The PDK used here is ASAP7 with modified .lib files: the timing, capacitance and power values were changed, while the .lef, .gds and wire RC files are unchanged. All results below are for the modified .lib, and differ from what the original PDK gives.

[config.mk]
export PLATFORM = asap7
export DESIGN_NAME = seven_seg_scan_ctrl
export DESIGN_NICKNAME = d
export VERILOG_FILES = /design/src/rtl/seven_seg_scan_ctrl.sv
export SDC_FILE = /design/constraint.sdc
export NUM_CORES = 1
export LEC_CHECK = 0
export ABC_AREA = 1
export BC_NLDM_LIB_FILES = /design/modified/asap7sc7p5t_AO_RVT_FF_nldm_211120.lib /design/modified/asap7sc7p5t_INVBUF_RVT_FF_nldm_220122.lib /design/modified/asap7sc7p5t_OA_RVT_FF_nldm_211120.lib /design/modified/asap7sc7p5t_SIMPLE_RVT_FF_nldm_211120.lib /design/modified/asap7sc7p5t_SEQ_RVT_FF_nldm_220123.lib
export BUFFER_PORTS_ARGS = -buffer_cell BUFx2_ASAP7_75t_R
export CAP_MARGIN = 20
export CORE_MARGIN = 1.5
export CORE_UTILIZATION = 60
export CORNER = BC
export CTS_BUF_LIST = BUFx2_ASAP7_75t_R BUFx4_ASAP7_75t_R BUFx8_ASAP7_75t_R
export DETAILED_ROUTE_END_ITERATION = 10
export PLACE_DENSITY = 0.83
export SYNTH_ARGS = -nofsm -noshare
export SYNTH_HDL_FRONTEND = slang
export SYNTH_SLANG_ARGS = --single-unit
[constraint.sdc]
# times in ps, capacitances in fF
create_clock -name clk -period 300 [get_ports clk]
set_input_delay 75 -clock clk [delete_from_list [all_inputs] [get_ports clk]]
set_output_delay 75 -clock clk [all_outputs]
set_load 10 [all_outputs]
[src/rtl/seven_seg_scan_ctrl.sv]
// Scans NUM_DIGITS common-anode 7-segment digits through one shared hex decoder, with blanking gaps.
// New words are applied only at frame boundaries. Optional macro: LEADING_ZERO_BLANK_EN.
module seven_seg_scan_ctrl #(
   parameter int NUM_DIGITS   = 4,
   parameter int SHOW_CYCLES  = 4,
   parameter int BLANK_CYCLES = 1
) (
   input  logic                    clk,
   input  logic                    reset,
   input  logic                    load_valid,
   input  logic [4*NUM_DIGITS-1:0] load_data,
   output logic                    load_ready,
   output logic [6:0]              seg,
   output logic [NUM_DIGITS-1:0]   an,
   output logic                    frame_done
);

   localparam int MAXC = (SHOW_CYCLES > BLANK_CYCLES) ? SHOW_CYCLES : BLANK_CYCLES;
   localparam int CW   = (MAXC > 1) ? $clog2(MAXC) : 1;
   localparam int IW   = $clog2(NUM_DIGITS);
   localparam logic [CW-1:0] SHOW_LAST  = CW'(SHOW_CYCLES - 1);
   localparam logic [CW-1:0] BLANK_LAST = CW'(BLANK_CYCLES - 1);
   localparam logic [IW-1:0] IDX_LAST   = IW'(NUM_DIGITS - 1);

   typedef enum logic {ST_BLANK, ST_SHOW} state_t;

   state_t                  r_state, w_state_nxt;
   logic [CW-1:0]           r_cnt, w_cnt_nxt;
   logic [IW-1:0]           r_idx, w_idx_nxt;
   logic [4*NUM_DIGITS-1:0] r_active, r_pend;
   logic                    r_pend_full;
   logic                    w_boundary, w_accept, w_digit_blank;
   logic [3:0]              w_nib;
   logic [6:0]              w_seg;
   logic [NUM_DIGITS-1:0]   w_an;

   function automatic logic [6:0] hex2seg(input logic [3:0] h);
      case (h)
         4'h0: hex2seg = 7'h40;
         4'h1: hex2seg = 7'h79;
         4'h2: hex2seg = 7'h24;
         4'h3: hex2seg = 7'h30;
         4'h4: hex2seg = 7'h19;
         4'h5: hex2seg = 7'h12;
         4'h6: hex2seg = 7'h02;
         4'h7: hex2seg = 7'h78;
         4'h8: hex2seg = 7'h00;
         4'h9: hex2seg = 7'h10;
         4'hA: hex2seg = 7'h08;
         4'hB: hex2seg = 7'h03;
         4'hC: hex2seg = 7'h46;
         4'hD: hex2seg = 7'h21;
         4'hE: hex2seg = 7'h06;
         default: hex2seg = 7'h0E;
      endcase
   endfunction

   always_ff @(posedge clk or posedge reset) begin
      if (reset) begin
         r_state <= ST_BLANK;
         r_cnt   <= '0;
         r_idx   <= '0;
      end else begin
         r_state <= w_state_nxt;
         r_cnt   <= w_cnt_nxt;
         r_idx   <= w_idx_nxt;
      end
   end

   always_comb begin
      w_state_nxt = r_state;
      w_cnt_nxt   = r_cnt + CW'(1);
      w_idx_nxt   = r_idx;
      w_boundary  = 1'b0;
      w_an        = '1;
      w_seg       = 7'h7F;
      w_nib       = r_active[4*r_idx +: 4];
`ifdef LEADING_ZERO_BLANK_EN
      // A digit is a leading zero when it and every higher nibble are zero; digit 0 always shows.
      w_digit_blank = (r_idx != '0) && ((r_active >> {r_idx, 2'b00}) == '0);
`else
      w_digit_blank = 1'b0;
`endif
      case (r_state)
         ST_BLANK: begin
            if (r_cnt == BLANK_LAST) begin
               w_state_nxt = ST_SHOW;
               w_cnt_nxt   = '0;
            end
         end
         ST_SHOW: begin
            if (!w_digit_blank) begin
               w_an[r_idx] = 1'b0;
               w_seg       = hex2seg(w_nib);
            end
            if (r_cnt == SHOW_LAST) begin
               w_state_nxt = ST_BLANK;
               w_cnt_nxt   = '0;
               w_boundary  = (r_idx == IDX_LAST);
               w_idx_nxt   = (r_idx == IDX_LAST) ? '0 : r_idx + IW'(1);
            end
         end
      endcase
   end

   assign load_ready = ~r_pend_full;
   assign w_accept   = load_valid & ~r_pend_full;

   // Accept and transfer are mutually exclusive: accept needs pending empty, transfer needs it full.
   always_ff @(posedge clk or posedge reset) begin
      if (reset) begin
         r_active    <= '0;
         r_pend      <= '0;
         r_pend_full <= 1'b0;
      end else begin
         if (w_boundary && r_pend_full) begin
            r_active    <= r_pend;
            r_pend_full <= 1'b0;
         end
         if (w_accept) begin
            r_pend      <= load_data;
            r_pend_full <= 1'b1;
         end
      end
   end

   always_ff @(posedge clk or posedge reset) begin
      if (reset) begin
         an         <= '1;
         seg        <= 7'h7F;
         frame_done <= 1'b0;
      end else begin
         an         <= w_an;
         seg        <= w_seg;
         frame_done <= w_boundary;
      end
   end

endmodule

[asap7_excerpts/config.mk]
# Some lines of asap7/config.mk
# A value set with ?= is a default, which the design's own settings replace.
export DONT_USE_CELLS          = *x1p*_ASAP7* *xp*_ASAP7*
export DONT_USE_CELLS          += SDF* ICG*
export IO_PLACER_H             ?= M4
export IO_PLACER_V             ?= M5
export PLACE_DENSITY ?= 0.60
export MIN_ROUTING_LAYER       ?= M2
export MIN_CLK_ROUTING_LAYER   ?= M4
export MAX_ROUTING_LAYER       ?= M7
[asap7_excerpts/tech.lef]
# Some lines of asap7/lef/asap7_tech_1x_201209.lef
LAYER M2
  TYPE ROUTING ;
  DIRECTION HORIZONTAL ;
  WIDTH 0.018 ;
  PITCH 0.045 0.036 ;
END M2
LAYER M3
  TYPE ROUTING ;
  DIRECTION VERTICAL ;
  PITCH 0.036 ;
  WIDTH 0.018 ;
END M3
LAYER M4
  TYPE ROUTING ;
  DIRECTION HORIZONTAL ;
  PITCH 0.048 ;
  WIDTH 0.024 ;
END M4
LAYER M5
  TYPE ROUTING ;
  DIRECTION VERTICAL ;
  PITCH 0.048 ;
  WIDTH 0.024 ;
END M5
LAYER M6
  TYPE ROUTING ;
  DIRECTION HORIZONTAL ;
  PITCH 0.064 ;
  WIDTH 0.032 ;
END M6
LAYER M7
  TYPE ROUTING ;
  DIRECTION VERTICAL ;
  PITCH 0.064 ;
  WIDTH 0.032 ;
  TYPE ROUTING ;
  DIRECTION VERTICAL ;
END M7
# Some lines of asap7/lef/asap7sc7p5t_28_R_1x_220121a.lef
SITE asap7sc7p5t
  CLASS CORE ;
  SIZE 0.054 BY 0.270 ;
END asap7sc7p5t
[asap7_excerpts/setRC.tcl]
# Some lines of asap7/setRC.tcl
# kohm/um and fF/um, for estimates until the routed wires are extracted.
set_layer_rc -layer M2 -resistance 4.62311E-02 -capacitance 1.84542E-01
set_layer_rc -layer M3 -resistance 3.63251E-02 -capacitance 1.53955E-01
set_layer_rc -layer M4 -resistance 2.03083E-02 -capacitance 1.89434E-01
set_layer_rc -layer M5 -resistance 1.93005E-02 -capacitance 1.71593E-01
set_layer_rc -layer M6 -resistance 1.18619E-02 -capacitance 1.76146E-01
set_layer_rc -layer M7 -resistance 1.25311E-02 -capacitance 1.47030E-01
set_wire_rc -signal -resistance 3.23151E-02 -capacitance 1.73323E-01
set_wire_rc -clock -resistance 5.13971E-02 -capacitance 1.44549E-01
[asap7_excerpts/modified/cells.lib]
/* modified .lib (not the original values) */
/* An excerpt, not the whole library; the values are the modified ones that the flow read. Cells:
   for some kinds of gate, the type with the most instances after synthesis of run 1. Some cells of
   the worst setup path after layout of run 1 are included. Delay tables are given for some arcs of
   that path, cut to the rows and columns near its slews and loads. Further tables are examples,
   with their first few index points only. Units and nominal conditions, the same in each file, are
   given once. Other cells, attributes and tables are omitted. */
/* /design/modified/asap7sc7p5t_AO_RVT_FF_nldm_211120.lib (modified) */
library (asap7sc7p5t_AO_RVT_FF_nldm_211120) {
  delay_model : table_lookup;
  capacitive_load_unit (1,ff);
  leakage_power_unit : "1pW";
  time_unit : "1ps";
  voltage_unit : "1V";
  nom_voltage : 0.77;
  lu_table_template (delay_template_7x7_x1) {
    variable_1 : input_net_transition;
    variable_2 : total_output_net_capacitance;
  }
  power_lut_template (power_template_7x7_x1) {
    variable_1 : input_transition_time;
    variable_2 : total_output_net_capacitance;
  }
  cell (AO21x1_ASAP7_75t_R) {
    area : 0.08748;
    leakage_power () {
      value : 167.311;
    }
    pin (Y) {
      direction : output;
      function : "(A1 * A2) + (B)";
      timing () {
        related_pin : "A1";
        timing_sense : positive_unate;
        timing_type : combinational;
        cell_rise (delay_template_7x7_x1) {
          index_1 ("5, 10, 20");
          index_2 ("0.72, 1.44, 2.88");
          values ( \
            "15.3819, 18.2195, 23.3021", \
            "16.4771, 19.3194, 24.3953", \
            "18.2905, 21.1848, 26.3146" \
          );
        }
      }
      internal_power () {
        related_pin : "B";
        when : "(!A1 * !A2)";
        rise_power (power_template_7x7_x1) {
          index_1 ("5, 10, 20");
          index_2 ("0.72, 1.44");
          values ( \
            "0.0959135, 0.100426", \
            "0.0913081, 0.0950211", \
            "0.0886116, 0.0919773" \
          );
        }
      }
    }
    pin (A1) {
      direction : input;
      capacitance : 0.558007;
    }
    pin (A2) {
      direction : input;
      capacitance : 0.570756;
    }
    pin (B) {
      direction : input;
      capacitance : 0.571017;
    }
  }
}
/* /design/modified/asap7sc7p5t_INVBUF_RVT_FF_nldm_220122.lib (modified) */
library (asap7sc7p5t_INVBUF_RVT_FF_nldm_211120) {
  lu_table_template (delay_template_7x7_x1) {
    variable_1 : input_net_transition;
    variable_2 : total_output_net_capacitance;
  }
  cell (BUFx2_ASAP7_75t_R) {
    area : 0.0729;
    leakage_power () {
      value : 160.041;
    }
    pin (Y) {
      direction : output;
      function : "A";
      timing () {
        related_pin : "A";
        timing_sense : positive_unate;
        timing_type : combinational;
        cell_fall (delay_template_7x7_x1) {
          index_1 ("20, 40, 80, 160");
          index_2 ("2.88, 5.76, 11.52");
          values ( \
            "35.0526, 41.5695, 53.4335", \
            "43.4529, 50.192, 62.2119", \
            "55.1568, 62.0815, 74.4342", \
            "71.3946, 78.9475, 91.5444" \
          );
        }
      }
    }
    pin (A) {
      direction : input;
      capacitance : 0.571272;
    }
  }
  cell (INVx1_ASAP7_75t_R) {
    area : 0.04374;
    leakage_power () {
      value : 59.3615;
    }
    pin (Y) {
      direction : output;
      function : "!A";
      timing () {
        related_pin : "A";
        timing_sense : negative_unate;
        timing_type : combinational;
        cell_rise (delay_template_7x7_x1) {
          index_1 ("5, 10, 20");
          index_2 ("0.72, 1.44");
          values ( \
            "5.0451, 6.96343", \
            "6.48081, 8.59696", \
            "8.51261, 11.3235" \
          );
        }
      }
    }
    pin (A) {
      direction : input;
      capacitance : 0.615344;
    }
  }
}
/* /design/modified/asap7sc7p5t_OA_RVT_FF_nldm_211120.lib (modified) */
library (asap7sc7p5t_OA_RVT_FF_nldm_211120) {
  lu_table_template (delay_template_7x7_x1) {
    variable_1 : input_net_transition;
    variable_2 : total_output_net_capacitance;
  }
  cell (OAI21x1_ASAP7_75t_R) {
    area : 0.11664;
    leakage_power () {
      value : 188.644;
    }
    pin (Y) {
      direction : output;
      function : "(!A1 * !A2) + (!B)";
      timing () {
        related_pin : "A1";
        timing_sense : negative_unate;
        timing_type : combinational;
        cell_rise (delay_template_7x7_x1) {
          index_1 ("5, 10");
          index_2 ("0.72, 1.44, 2.88");
          values ( \
            "11.9698, 14.9779, 20.7978", \
            "14.3333, 17.2942, 23.1319" \
          );
        }
      }
    }
    pin (A1) {
      direction : input;
      capacitance : 1.43748;
    }
    pin (A2) {
      direction : input;
      capacitance : 1.25155;
    }
    pin (B) {
      direction : input;
      capacitance : 1.59951;
    }
  }
}
/* /design/modified/asap7sc7p5t_SIMPLE_RVT_FF_nldm_211120.lib (modified) */
library (asap7sc7p5t_SIMPLE_RVT_FF_nldm_250407) {
  lu_table_template (delay_template_7x7) {
    variable_1 : input_net_transition;
    variable_2 : total_output_net_capacitance;
  }
  power_lut_template (power_template_7x7) {
    variable_1 : input_transition_time;
    variable_2 : total_output_net_capacitance;
  }
  cell (AND3x1_ASAP7_75t_R) {
    area : 0.08748;
    cell_leakage_power : 83.1822;
    leakage_power () {
      value : 83.1822;
    }
    pin (Y) {
      direction : output;
      function : "(A * B * C)";
      timing () {
        related_pin : "A";
        timing_sense : positive_unate;
        timing_type : combinational;
        cell_rise (delay_template_7x7) {
          index_1 ("5, 10");
          index_2 ("0.72, 1.44, 2.88");
          values ( \
            "16.6758, 19.386, 24.0139", \
            "18.0052, 20.7004, 25.3211" \
          );
        }
      }
    }
    pin (A) {
      direction : input;
      capacitance : 0.627189;
    }
    pin (B) {
      direction : input;
      capacitance : 0.587949;
    }
    pin (C) {
      direction : input;
      capacitance : 0.6196;
    }
  }
  cell (MAJx2_ASAP7_75t_R) {
    area : 0.13122;
    cell_leakage_power : 176.069;
    leakage_power () {
      value : 176.069;
    }
    pin (Y) {
      direction : output;
      function : "(A * B) + (A * C) + (B * C)";
      timing () {
        related_pin : "A";
        timing_sense : positive_unate;
        timing_type : combinational;
        cell_rise (delay_template_7x7) {
          index_1 ("5, 10");
          index_2 ("1.44, 2.88");
          values ( \
            "28.3004, 32.6789", \
            "30.76, 35.1317" \
          );
        }
      }
    }
    pin (A) {
      direction : input;
      capacitance : 0.752501;
    }
    pin (B) {
      direction : input;
      capacitance : 1.4258;
    }
    pin (C) {
      direction : input;
      capacitance : 1.22785;
    }
  }
  cell (NAND2x1_ASAP7_75t_R) {
    area : 0.08748;
    cell_leakage_power : 83.9762;
    leakage_power () {
      value : 83.9762;
    }
    pin (Y) {
      direction : output;
      function : "(!A) + (!B)";
      timing () {
        related_pin : "A";
        timing_sense : negative_unate;
        timing_type : combinational;
        cell_rise (delay_template_7x7) {
          index_1 ("5, 10");
          index_2 ("0.72, 1.44");
          values ( \
            "9.38348, 11.8062", \
            "11.3667, 13.8039" \
          );
        }
      }
    }
    pin (A) {
      direction : input;
      capacitance : 1.14372;
    }
    pin (B) {
      direction : input;
      capacitance : 1.14538;
    }
  }
  cell (NOR2x1_ASAP7_75t_R) {
    area : 0.08748;
    cell_leakage_power : 75.2316;
    leakage_power () {
      value : 75.2316;
    }
    pin (Y) {
      direction : output;
      function : "(!A * !B)";
      timing () {
        related_pin : "A";
        timing_sense : negative_unate;
        timing_type : combinational;
        cell_rise (delay_template_7x7) {
          index_1 ("5, 10");
          index_2 ("0.72, 1.44");
          values ( \
            "7.07036, 9.03887", \
            "8.34035, 10.3717" \
          );
        }
      }
      internal_power () {
        related_pin : "B";
        rise_power (power_template_7x7) {
          index_1 ("5, 10");
          index_2 ("0.72, 1.44, 2.88");
          values ( \
            "0.36715, 0.375634, 0.382459", \
            "0.357716, 0.364752, 0.374025" \
          );
        }
      }
    }
    pin (A) {
      direction : input;
      capacitance : 1.22017;
    }
    pin (B) {
      direction : input;
      capacitance : 1.23669;
    }
  }
  cell (TIEHIx1_ASAP7_75t_R) {
    area : 0.04374;
    cell_leakage_power : 1.79023;
    leakage_power () {
      value : 1.79023;
    }
    pin (H) {
      direction : output;
      function : "1";
    }
  }
  cell (XOR2x2_ASAP7_75t_R) {
    area : 0.16038;
    cell_leakage_power : 332.789;
    leakage_power () {
      value : 332.789;
    }
    pin (Y) {
      direction : output;
      function : "(A * !B) + (!A * B)";
      timing () {
        related_pin : "A";
        timing_sense : non_unate;
        timing_type : combinational;
        cell_rise (delay_template_7x7) {
          index_1 ("5, 10");
          index_2 ("1.44, 2.88, 5.76");
          values ( \
            "26.5221, 29.4904, 34.5433", \
            "28.2068, 31.1799, 36.2318" \
          );
        }
      }
    }
    pin (A) {
      direction : input;
      capacitance : 1.18503;
    }
    pin (B) {
      direction : input;
      capacitance : 1.28727;
    }
  }
}
/* /design/modified/asap7sc7p5t_SEQ_RVT_FF_nldm_220123.lib (modified) */
library (asap7sc7p5t_SEQ_RVT_FF_nldm_220123) {
  lu_table_template (delay_template_7x7) {
    variable_1 : input_net_transition;
    variable_2 : total_output_net_capacitance;
  }
  power_lut_template (passive_power_template_7x1) {
    variable_1 : input_transition_time;
  }
  cell (DFFASRHQNx1_ASAP7_75t_R) {
    area : 0.37908;
    leakage_power () {
      value : 375.622;
    }
    pin (QN) {
      direction : output;
      function : "IQN";
      timing () {
        related_pin : "CLK";
        timing_sense : non_unate;
        timing_type : rising_edge;
        cell_fall (delay_template_7x7) {
          index_1 ("40, 80, 160");
          index_2 ("2.88, 5.76, 11.52");
          values ( \
            "64.6269, 75.9042, 94.0884", \
            "71.0757, 82.3479, 100.551", \
            "79.5007, 90.7645, 108.941" \
          );
        }
      }
    }
    pin (CLK) {
      direction : input;
      capacitance : 0.608814;
      internal_power () {
        when : "(!D * !RESETN * !SETN * !QN)";
        rise_power (passive_power_template_7x1) {
          index_1 ("5, 10");
          values ( \
            "0.38133, 0.375812" \
          );
        }
      }
    }
    pin (D) {
      direction : input;
      capacitance : 0.754349;
    }
    pin (RESETN) {
      direction : input;
      capacitance : 0.97152;
    }
    pin (SETN) {
      direction : input;
      capacitance : 1.409;
    }
    ff (IQN,IQNN) {
      clear : "!SETN";
      clocked_on : "CLK";
      next_state : "!D";
      preset : "!RESETN";
    }
  }
}
(results with the modified .lib)
Word-level counts from Yosys, hierarchy flattened. Memory sizes are Yosys's and may differ from the RTL's. Cells that the tools add are included.

Shifts and indexed selects: 1. Reductions and logical operators: 5. Eq/ne operators: 2. Muxes and demuxes: 15. $lt $le $gt $ge: 2. Bitwise logic cells: 4. Add/sub/neg operators: 2.

Operators with widths (count): variable part select 16 x 5 -> 4 bit (1); 2-to-1 mux 1 bit (7); 2-to-1 mux 7 bit (1); 2-to-1 mux 2 bit (3); adder 2 x 1 -> 2 bit (second input constant) (2); == test 2 bit (second input constant) (2); 2-to-1 mux 4 bit (1); NOT 4 bit (1); one-hot mux 2 bit (2 select lines) (1); less-than comparator 2 x 3 -> 1 bit (second input constant) (1); demux 1 bit (select 2 bit) (1); greater-or-equal comparator 2 x 1 -> 1 bit (second input constant) (1); logical AND 1 bit (2); logical NOT 2 bit (1); NOT 1 bit (2); one-hot mux 1 bit (2 select lines) (1); AND reduction 2 bit (1); nonzero test 2 bit (1); AND 1 bit (1).

Bits in registers: 50. Memory bits (read-only): 112. Memories kept: 1. Output and inout bits: 13. Bits of input ports: 19. Logic and storage cells: 41.

Memories: (name not given) (depth 16, bits a word 7, rd ports 1, clocked after memory_dff 0, wr ports 0, RTL line 38) `case (h)`.

Depth between registers and ports, before layout. Gate-level depths: netlist of run 1.

Word-level depth: 6. Mapped depth: 10. Gate-level depth less buffers: 9.

Least setup slack after synthesis of run 1. OpenSTA, ideal clock, no wires.

Path type: reg-to-reg. From: register r_idx[0]. To: register seg[3]. Clock period less this slack: 246.6 ps. Stages on the path, launching flop included: 9. Data arrival time: 228.6 ps. Setup time: 18.0 ps. Buffers on the path: 1. Setup slack: 53.4 ps. Data required time: 282.0 ps. Cells stage by stage: DFFASRHQNx1 -> BUFx6f -> NOR3x1 -> NOR2x1 -> NAND2x2 -> AOI21x1 -> AOI21x1 -> NAND2x1 -> NAND2x1.

Cells in the longest elaborated chain, start to end: 3.

RTL lines: from (decl) (RTL line 29) `logic [IW-1:0] r_idx, w_idx_nxt;`; from (signal assigned) (RTL line 66) `r_idx <= w_idx_nxt;`; variable part select 16 x 5 -> 4 bit (RTL line 77) `w_nib = r_active[4*r_idx +: 4];`; memory (16 x 7 bit); 2-to-1 mux 7 bit (RTL line 84) `case (r_state)`; named net w_seg[3] (RTL line 34) `logic [6:0] w_seg;`; to (signal assigned) (RTL line 134) `seg <= w_seg;`; to (decl) (RTL line 13) `output logic [6:0] seg,`.

The timed path passes the listed nets, and every way through them passes these cells. A chain may end at the register's enable or synchronous reset.

Final worst setup path of run 1.
From: register r_pend_full. To: output port load_ready.

Cells in the longest elaborated chain, start to end: 1.

RTL lines: from (decl) (RTL line 31) `logic r_pend_full;`; from (signal assigned) (RTL line 114) `r_pend_full <= 1'b0;`; from (signal assigned) (RTL line 118) `r_pend_full <= 1'b0;`; from (signal assigned) (RTL line 122) `r_pend_full <= 1'b1;`; NOT 1 bit (RTL line 106) `assign load_ready = ~r_pend_full;`; to (decl) (RTL line 12) `output logic load_ready,`.

No other way between the ends.

Use of the excerpt's cells after synthesis of run 1.
Cells by type: DFFASRHQNx1 (count 50, total area 18.954 um2); NOR2x1 (count 48, total area 4.199 um2); INVx1 (count 45, total area 1.968 um2); AO21x1 (count 27, total area 2.362 um2); NAND2x1 (count 20, total area 1.750 um2); AND3x1 (count 14, total area 1.225 um2); BUFx2 (count 4, total area 0.292 um2); OAI21x1 (count 3, total area 0.350 um2); XOR2x2 (count 2, total area 0.321 um2); MAJx2 (count 1, total area 0.131 um2); TIEHIx1 (count 1, total area 0.044 um2); other types (14) (count 56, total area 6.780 um2); all cells (count 271, total area 38.375 um2).

Cell delays on the worst setup path of the routed design of run 1. Loads are pin plus wire capacitance. Wire resistance can move a delay away from a plain table lookup.

Path type: reg-to-output. Clock arrival at the launching flip-flop: 77.5 ps.

Arcs: DFFASRHQNx1 (timing arc CLK -> QN, edges rise -> fall, input wire delay 0.0 ps, input transition 63.4 ps, fanout 7, output load 4.64 fF, arc delay 75.1 ps, arrival at the output 152.6 ps); BUFx2 (timing arc A -> Y, edges fall -> fall, input wire delay 0.2 ps, input transition 43.6 ps, fanout 1, output load 10.25 fF, arc delay 60.0 ps, arrival at the output 212.8 ps).

Data arrival time: 213.9 ps. Data required time: 225.0 ps. Setup slack: 11.1 ps.

(results with the modified .lib)
==> results of run 1 <==
-- kinds of logic (layout without fill, tap and decap cells) --
logic type | Yosys count | count (layout) | synth area share
buffers and inverters | 59 | 94 | 0.08739
AO/OA/AOI/OAI | 58 | 58 | 0.1565
XOR/XNOR | 2 | 2 | 0.008359
AND/OR/NAND/NOR | 100 | 100 | 0.2492
other | 1 | 50 | 0.001140
flip-flops | 50 | 50 | 0.4939
adder cells (fa/ha/maj) | 1 | 1 | 0.003419
-- metal layers --
| metal | GRT usage | vias to the layer above | part of all wire |
|---|---|---|---|
| M1 | - | 951 | - |
| M2 | 0.1273 | 1270 | 0.38 |
| M3 | 0.1339 | 93 | 0.52 |
| M4 | 0.02070 | 18 | 0.072 |
| M5 | 0.01256 | 0 | 0.023 |
| M6 | 0 | 0 | 0 |
| M7 | 0 | - | 0 |
-- sequential cells by signal, indices dropped and copies added (netlist names) --
signal,flops
r_active,16
r_pend,16
seg,7
an,4
r_cnt,2
r_idx,2
frame_done,1
r_pend_full,1
r_state,1
-- final timing paths --
path,start,to,slack (ps),depth (start not counted)
worst min-delay path,load_data[9],r_pend[9],9,2
worst max register to register,r_idx[1],seg[4],16,8
worst min register to register,r_active[6],r_active[6],51,1
worst max-delay path,r_pend_full,load_ready,11,1
min in group asynchronous,reset,r_active[7],10,2
max in group asynchronous,reset,r_active[1],189,3
-- where the power goes --
part | total (mW) | internal (mW) | switching (mW)
Sequential | 0.496 | 0.428 | 0.0683
Clock | 0.116 | 0.0244 | 0.0920
Combinational | 0.443 | 0.132 | 0.311
Total | 1.06 | 0.584 | 0.472
-- through the flow --
stage / std cells / util / cell area [um^2] / hold slack (ps)
after floorplan: 320 / - / 40.52 / 48.28
after global routing: 413 / 0.7187 / 44.67 / 3.859
final: 413 / 0.7187 / 44.67 / 9.369
after global placement: 405 / 0.7091 / 44.08 / 49.79
after detailed placement: 405 / 0.7091 / 44.08 / 50.78
after CTS: 413 / 0.7187 / 44.67 / 8.288
-- area by class of cell --
class | instances | area (um^2) | share of cell area
repair buffers | 37 | 2.960 | 0.06625
tie cells | 50 | 2.187 | 0.04896
multi-input cells | 161 | 16.02 | 0.3587
inverters | 49 | 2.260 | 0.05059
clock inverters | 3 | 0.2333 | 0.005222
flip-flops and latches | 50 | 18.95 | 0.4243
well taps | 58 | 1.691 | 0.03786
clock buffers | 5 | 0.3645 | 0.008159
-- cell usage after synthesis --
master	count	share of area
NAND2x2	3	0.011
NAND2x1	20	0.046
INVx3	1	0.0019
BUFx2	4	0.0076
NOR2x2	2	0.0076
AND3x1	14	0.032
TIEHIx1	1	0.0011
AND3x2	1	0.0027
DFFASRHQNx1	50	0.49
OAI21x1	3	0.0091
MAJx2	1	0.0034
AO21x1	27	0.062
XOR2x2	2	0.0084
AOI22x1	2	0.0076
INVx4	1	0.0023
NOR2x1	48	0.11
BUFx3	3	0.0068
BUFx6f	2	0.0076
NOR3x1	7	0.029
AOI21x1	24	0.073
BUFx12f	1	0.0068
AND2x2	5	0.011
INVx1	45	0.051
OA21x2	2	0.0053
INVx2	2	0.0030
==> results.json, run 1 <==
{
  "outcome": "finished clean",
  "timing.final.hold_violations": 0,
  "path_max_fanout": 7,
  "fmax_mhz": 3461,
  "path_buf_inv": 1,
  "fin_nets": 373,
  "worst_path_max_delay_cell": "DFFASRHQNx1",
  "cp_top_family": "flip-flops",
  "finalClockSkew_ps": 7.093,
  "antenna_cells": 0,
  "layout_common_cells": "DFFASRHQNx1, TIEHIx1, NOR2x1",
  "slew_headroom": 0.6948,
  "wl_per_cell_um": 1.370,
  "dieHeight_um": 11.00,
  "grt_pass1_vias": 2313,
  "grt_pass1_wl_um": 994,
  "path_clk_slew_ps": 64,
  "grt_use_total": 0.06095,
  "area_growth_pct": 16.41,
  "coreArea_um2": 62.15,
  "grt_max_degree": 30,
  "synth_area_per_cell_um2": 0.1416,
  "tritoncts": "built",
  "core.rowCount": 29,
  "worst_slew_pin_slew_ps": 97.67,
  "num_vias": 2332,
  "drcViolationCount": 0,
  "dp_slack_ps": 25.17,
  "vdd_drop_max_mv": 4.929,
  "fin_ws_ps": 11.05,
  "die_w_um": 11.00,
  "min_period_over_period": 0.9632,
  "hold_class": "input pin to flop",
  "firstDrtPassIters": 4,
  "grt_overflow": 0,
  "total_power_mw": 1.055,
  "cts_root_buffer": "BUFx2",
  "wl_m2_um": 213,
  "ios": 32,
  "min_period_ps": 288.9,
  "hpwl_um": 460.2,
  "rsz0062_at_grt": "false",
  "ys_ff_latch": 50,
  "worstPathRequired_ps": 225,
  "io_buffers": 31,
  "final_antenna_net_count": 0,
  "vias_per_cell": 5.646,
  "wl_um": 566,
  "clk_latency_ps": 78,
  "power.leakage_nw": 36.44,
  "num-fill-cells": 352,
  "die_area_um2": 120.9,
  "drv_cap": 0,
  "yosysSeqAreaShare": 0.4939,
  "cts.htree.levels": 2,
  "cts_setup_buffers": 0,
  "cts.sinks": 50,
  "synth_area_um2": 38.38,
  "gp_congestion": 0.5350,
  "drive_above_1_share": 0.1831,
  "netlist_instances": 271,
  "ys.warnings.count": 1,
  "ctsHoldBuffers": 0,
  "synth_cell_type_count": 25,
  "fin_setup_tns_ps": 0,
  "finalMaxSlewViolations": 0,
  "wl_m4_um": 41,
  "worst_path_largest_cell_delay_ps": 75,
  "end_kind": "output port",
  "crit_chain": "BUFx2",
  "powerDensity_nw_per_um2": 23630,
  "worstPathArrival_ps": 214,
  "wl_m3_um": 297,
  "crit_type": "flop to output port",
  "setup_violations": 0,
  "numCtsBuffers": 5,
  "start_kind": "flop",
  "start_util": 0.6174,
  "cts_resized": 0,
  "drt_iter0_drc": 46,
  "cts_buffer_depth": 2
}
Note: power is estimated with default switching activity, not from simulation.
==> run 2: changes to the inputs <==
--- a/config.mk
+++ b/config.mk
@@ -9,6 +9,7 @@
 export BC_NLDM_LIB_FILES = /design/modified/asap7sc7p5t_AO_RVT_FF_nldm_211120.lib /design/modified/asap7sc7p5t_INVBUF_RVT_FF_nldm_220122.lib /design/modified/asap7sc7p5t_OA_RVT_FF_nldm_211120.lib /design/modified/asap7sc7p5t_SIMPLE_RVT_FF_nldm_211120.lib /design/modified/asap7sc7p5t_SEQ_RVT_FF_nldm_220123.lib
 export BUFFER_PORTS_ARGS = -buffer_cell BUFx2_ASAP7_75t_R
 export CAP_MARGIN = 20
+export CORE_ASPECT_RATIO = 1.5
 export CORE_MARGIN = 1.5
 export CORE_UTILIZATION = 60
 export CORNER = BC
(results with the modified .lib)
==> results.json, run 2 (synthesized netlist as in run 1, its figures left out) <==
{
  "outcome": "finished clean",
  "power_frac_comb": 0.417,
  "fin_nets": 377,
  "intPower_mw": 0.5907,
  "fmax_mhz": 3479,
  "grt_pass1_vias": 2398,
  "hpwl_um": 475.7,
  "worstPathArrival_ps": 351,
  "cts_root_buffer": "BUFx2",
  "cts_buffer_depth": 2,
  "power_switching_share": 0.4470,
  "fin_ws_ps": 12.57,
  "grt_use_total": 0.06450,
  "layout_common_cells": "DFFASRHQNx1, TIEHIx1, NOR2x1",
  "min_period_ps": 287.4,
  "tritoncts": "built",
  "die_area_um2": 121.9,
  "pwr-share-clk": 0.118,
  "vias_per_cell": 5.457,
  "dp_slack_ps": 19.19,
  "min_period_over_period": 0.9581,
  "die_w_um": 9.529,
  "dieHeight_um": 12.79,
  "holdPathEnd": "r_pend[6]",
  "reg2reg_slack_ps": 13,
  "reg_top3": "r_active x16, r_pend x16, seg x7",
  "wl_um": 581,
  "r2r_cells": 8,
  "dpl.cell_count": 419,
  "worst_slew_pin_slew_ps": 93.72,
  "path_clk_slew_ps": 70,
  "r2r_start": "r_idx[0]",
  "finalClockSkew_ps": 9.781,
  "power.leakage_nw": 37.29,
  "r2r_end": "seg[3]",
  "gp_congestion": 0.5199,
  "place_area_um2": 44.60,
  "drcViolationCount": 0,
  "slew_headroom": 0.7071,
  "io_buffers": 31,
  "area_growth_pct": 18.96,
  "min-delay-start": "load_data[6]",
  "numCtsBuffers": 5,
  "end_kind": "flop",
  "powerDensity_nw_per_um2": 23400,
  "final_area_um2": 45.65,
  "power_frac_seq": 0.465,
  "cts.htree.levels": 2,
  "p_sw_mw": 0.4775,
  "hold_class": "input pin to flop",
  "path_max_fanout": 7,
  "coreArea_um2": 61.24,
  "setup_violations": 0,
  "total_power_mw": 1.068,
  "core.rowCount": 35,
  "drv_cap": 0,
  "cts.sinks": 50,
  "grt_pass1_wl_um": 1016,
  "antenna_cells": 0,
  "ios": 32,
  "layout.cells.non_filler": 429,
  "drive_above_1_share": 0.1950,
  "start_kind": "flop",
  "final_antenna_net_count": 0,
  "start_util": 0.6267,
  "finalMaxSlewViolations": 0,
  "fin_setup_tns_ps": 0,
  "grt_overflow": 0,
  "firstDrtPassIters": 2,
  "num-fill-cells": 324,
  "vdd_drop_max_mv": 5.637,
  "clk_latency_ps": 82,
  "num_vias": 2341,
  "drt_iter0_drc": 35,
  "rsz0062_at_grt": "false",
  "timing.final.hold_violations": 0,
  "grt_max_degree": 38,
  "crit_type": "flop to flop",
  "wl_per_cell_um": 1.354,
  "worstPathRequired_ps": 364,
  "worstHoldPathCells": 2
}
run 2: changes by cell type in the layout (fill, tap and decap cells not counted), sizes merged:
cell,delta
BUF,+4
CKINVDC,+1
INV,-1
run 2: critical path: stages, from the launching register on:
cell and delay (ps):
DFFASRHQNx1 83, BUFx3 51, NAND2x1 19, AOI21x1 16, NOR2x2 23, AOI21x1 27
AOI21x1 24, NAND2x1 13, NAND2x1 12
run 2: routing by layer:
layer	track usage	wire (um)	vias to the layer above
M1	-	-	959
M2	0.1083	170	1271
M3	0.1585	351	86
M4	0.02040	37	23
M5	0.02135	22	2
M6	0	0	0
M7	0	0	-
run 2: area by class of cell:
class                           count  area (um^2)  area share
Tie cell                           50        2.187     0.04791
Timing Repair Buffer               41        3.310     0.07250
Multi-Input combinational cell    161        16.02      0.3510
Clock inverter                      3       0.5103     0.01118
Tap cell                           70        2.041     0.04471
Clock buffer                        5       0.3645    0.007985
Sequential cell                    50        18.95      0.4152
Inverter                           49        2.260     0.04950
run 2: power groups by stage:
stage	Clock [mW]	Sequential [mW]	Combinational, mW
after CTS	0.128	0.497	0.447
final	0.126	0.497	0.445
after global placement	0	0.500	0.439
after detailed placement	0	0.502	0.445
after floorplan	0	0.503	0.391
after global routing	0.135	0.504	0.469
run 2: worst max-delay path by stage:
stage / end / startpoint / slack [ps] / depth (start not counted)
floorplan: an[0] / reset / 49 / 1
global placement: seg[3] / r_idx[1] / 24 / 8
detailed placement: seg[1] / r_idx[0] / 19 / 8
CTS: load_ready / r_pend_full / 5 / 1
global route: seg[3] / r_idx[1] / 4 / 8
finish: seg[3] / r_idx[0] / 13 / 8
run 2: per-stage QoR:
step	hold WS (ps)	util
after floorplan	48.28	-
after global placement	50.31	0.7283
after detailed placement	50.45	0.7283
after CTS	5.809	0.7438
after global routing	1.551	0.7455
final	7.794	0.7455
run 2: timing repair:
item / CTS / global route
hold endpoints to repair: 2 / 0
setup endpoints to repair: 0 / 2
setup buffers: 0 / 1
resized for setup: 0 / 1
hold buffers: 1 / 0
==> run 3: changes to the inputs <==
--- a/config.mk
+++ b/config.mk
@@ -5,7 +5,7 @@
 export SDC_FILE = /design/constraint.sdc
 export NUM_CORES = 1
 export LEC_CHECK = 0
-export ABC_AREA = 1
+export ABC_AREA = 0
 export BC_NLDM_LIB_FILES = /design/modified/asap7sc7p5t_AO_RVT_FF_nldm_211120.lib /design/modified/asap7sc7p5t_INVBUF_RVT_FF_nldm_220122.lib /design/modified/asap7sc7p5t_OA_RVT_FF_nldm_211120.lib /design/modified/asap7sc7p5t_SIMPLE_RVT_FF_nldm_211120.lib /design/modified/asap7sc7p5t_SEQ_RVT_FF_nldm_220123.lib
 export BUFFER_PORTS_ARGS = -buffer_cell BUFx2_ASAP7_75t_R
 export CAP_MARGIN = 20
@@ -15,6 +15,7 @@
 export CORNER = BC
 export CTS_BUF_LIST = BUFx2_ASAP7_75t_R BUFx4_ASAP7_75t_R BUFx8_ASAP7_75t_R
 export DETAILED_ROUTE_END_ITERATION = 10
+export GPL_TIMING_DRIVEN = 0
 export PLACE_DENSITY = 0.83
 export SYNTH_ARGS = -nofsm -noshare
 export SYNTH_HDL_FRONTEND = slang
==> constraint.sdc (replaced) <==
# times in ps, capacitances in fF
create_clock -name clk -period 300 [get_ports clk]
set_input_delay 75 -clock clk [delete_from_list [all_inputs] [get_ports clk]]
set_output_delay 75 -clock clk [all_outputs]
set_load 5 [all_outputs]
(results with the modified .lib)
==> results.json, run 3 <==
{
  "cts_resized": 0,
  "synth-async-reset-ratio": 1.000,
  "netlist.area_leader.share": 0.5291,
  "startpoint": "r_idx[1]",
  "numCtsBuffers": 5,
  "synth-xor-area-share": 0.01791,
  "drv_cap": 0,
  "path_clk_slew_ps": 60,
  "setup_violations": 0,
  "finalMaxSlewViolations": 0,
  "cts_setup_buffers": 0,
  "wl_per_cell_um": 1.430,
  "die_area_um2": 116.0,
  "clk_latency_ps": 78,
  "min_period_over_period": 0.9651,
  "gp_congestion": 0.5602,
  "worst_path_largest_cell_delay_ps": 80,
  "fmax_mhz": 3454,
  "reg_top3": "r_active x16, r_pend x16, seg x7",
  "drt_iter0_drc": 35,
  "drive_above_1_share": 0.3808,
  "dieHeight_um": 12.46,
  "yosysSeqAreaShare": 0.5291,
  "ys.warnings.count": 1,
  "synthFlopType": "DFFASRHQNx1",
  "antenna_cells": 0,
  "fin_setup_tns_ps": 0,
  "fin_nets": 321,
  "drcViolationCount": 0,
  "vdd_drop_max_mv": 2.481,
  "synth_fa_ha_area_frac": 0.007326,
  "outcome": "finished clean",
  "place_area_um2": 42.54,
  "cts.htree.levels": 2,
  "powerDensity_nw_per_um2": 13000,
  "power.leakage_nw": 37.59,
  "rsz0062_at_grt": "false",
  "yosysTopAreaCell": "DFFASRHQNx1",
  "worst_path_max_delay_cell": "DFFASRHQNx1",
  "num_vias": 2087,
  "layout_common_cells": "DFFASRHQNx1, TIEHIx1, BUFx2",
  "path_max_fanout": 10,
  "worstPathArrival_ps": 349,
  "synth_area_per_cell_um2": 0.1674,
  "synth-simple-area-share": 0.1661,
  "worstPathRequired_ps": 359,
  "synth_comb_area_leader": "compound AO/OA/AOI/OAI gates",
  "coreArea_um2": 57.50,
  "crit_chain": "BUFx6f -> OA211x2 -> NOR2x1 -> MAJx2 -> AO211x2",
  "hpwl_um": 438.4,
  "ctsHoldBuffers": 0,
  "wl_m4_um": 33,
  "vias_per_cell": 5.641,
  "slew_headroom": 0.7636,
  "firstDrtPassIters": 4,
  "grt_pass1_wl_um": 886,
  "min_period_ps": 289.5,
  "hold_class": "input pin to asynchronous set/reset pin",
  "cts.sinks": 50,
  "final_antenna_net_count": 0,
  "finalClockSkew_ps": 9.044,
  "io_buffers": 31,
  "synth_cell_type_count": 30,
  "final_core_util": 0.7487,
  "ys_top_cells_by_count": "DFFASRHQNx1, NAND2x1, AND2x2",
  "holdWs_ps": 6.667,
  "end_kind": "flop",
  "worst_slew_pin_slew_ps": 75.66,
  "crit_type": "flop to flop",
  "wl_m3_um": 308,
  "wl_m2_um": 166,
  "cts_buffer_depth": 2,
  "yosysMostFrequentCell": "DFFASRHQNx1",
  "cts_root_buffer": "BUFx2",
  "ios": 32,
  "start_util": 0.6230,
  "grt_overflow": 0,
  "r2r_start": "r_idx[1]",
  "synth_area_um2": 35.82,
  "synth_compound_area_frac": 0.2263,
  "netlist_instances": 214,
  "grt_max_degree": 37,
  "ys_ff_latch": 50,
  "ys_top_cells_by_area": "DFFASRHQNx1, NAND2x1, OA21x2",
  "core.rowCount": 34,
  "die_w_um": 9.308,
  "tritoncts": "built",
  "grt_use_total": 0.05888,
  "timing.final.hold_violations": 0,
  "wl_um": 529,
  "area_growth_pct": 20.19,
  "final_area_um2": 43.05,
  "grt_pass1_vias": 2135,
  "start_kind": "flop"
}
-- run 3: final cells by class --
| cell class | count | area [um^2] |
|---|---|---|
| sequential | 50 | 18.95 |
| multi-input combinational | 133 | 14.96 |
| buffer | 10 | 0.9477 |
| clock buffer | 5 | 0.3645 |
| tie | 50 | 2.187 |
| clock inverter | 2 | 0.1458 |
| tap | 68 | 1.983 |
| inverter | 20 | 0.9331 |
| timing repair buffer | 32 | 2.581 |
| fill | 283 | 14.45 |
-- run 3: power breakdown --
| group | switching, mW | internal [mW] | total [mW] |
|---|---|---|---|
| Combinational | 0.0761 | 0.0607 | 0.137 |
| Clock | 0.0873 | 0.0205 | 0.108 |
| Sequential | 0.0210 | 0.294 | 0.315 |
| Total | 0.184 | 0.375 | 0.560 |
-- run 3: through the flow --
stage | std cells | power (mW) | setup slack (ps)
2_1_floorplan | 263 | 0.4358 | 40.73
5_1_grt | 370 | 0.5774 | 4.624
3_3_place_gp | 362 | 0.4552 | 1.993
3_5_place_dp | 363 | 0.4571 | 25.68
4_1_cts | 370 | 0.5616 | 11.09
6_report | 370 | 0.5598 | 10.46
-- run 3: path summary, 6_finish.rpt --
check	slack, ps	endpoint	depth (start not counted)
max	10	seg[5]	5
min	7	r_state	2
max reg2reg	10	seg[5]	5
min reg2reg	44	r_active[6]	1
max in group asynchronous	203	r_active[10]	3
min in group clk	17	r_pend[15]	2
-- run 3: logic make-up after synthesis --
family                     after synthesis
adders and majority gates                2
other                                    1
and+or+nand+nor                         67
AOI/OAI and AO/OA                       60
DFF                                     50
buffers and inverters                   30
xor gates and xnor gates                 4
-- run 3: worst max-delay path, delay by kind of cell, from the launching register on --
kind                       cells  cell delay [ps]
adders and majority gates      1               39
and+or+nand+nor                1               31
DFF                            1               80
AOI/OAI and AO/OA              2               75
buffers and inverters          1               44
-- run 3: layer usage --
metal / track usage / share of wire / vias up
M7: 0 / 0 / -
M6: 0 / 0 / 0
M5: 0.02291 / 0.038 / 0
M4: 0.01709 / 0.062 / 17
M3: 0.1450 / 0.58 / 81
M2: 0.09828 / 0.31 / 1145
M1: - / - / 844
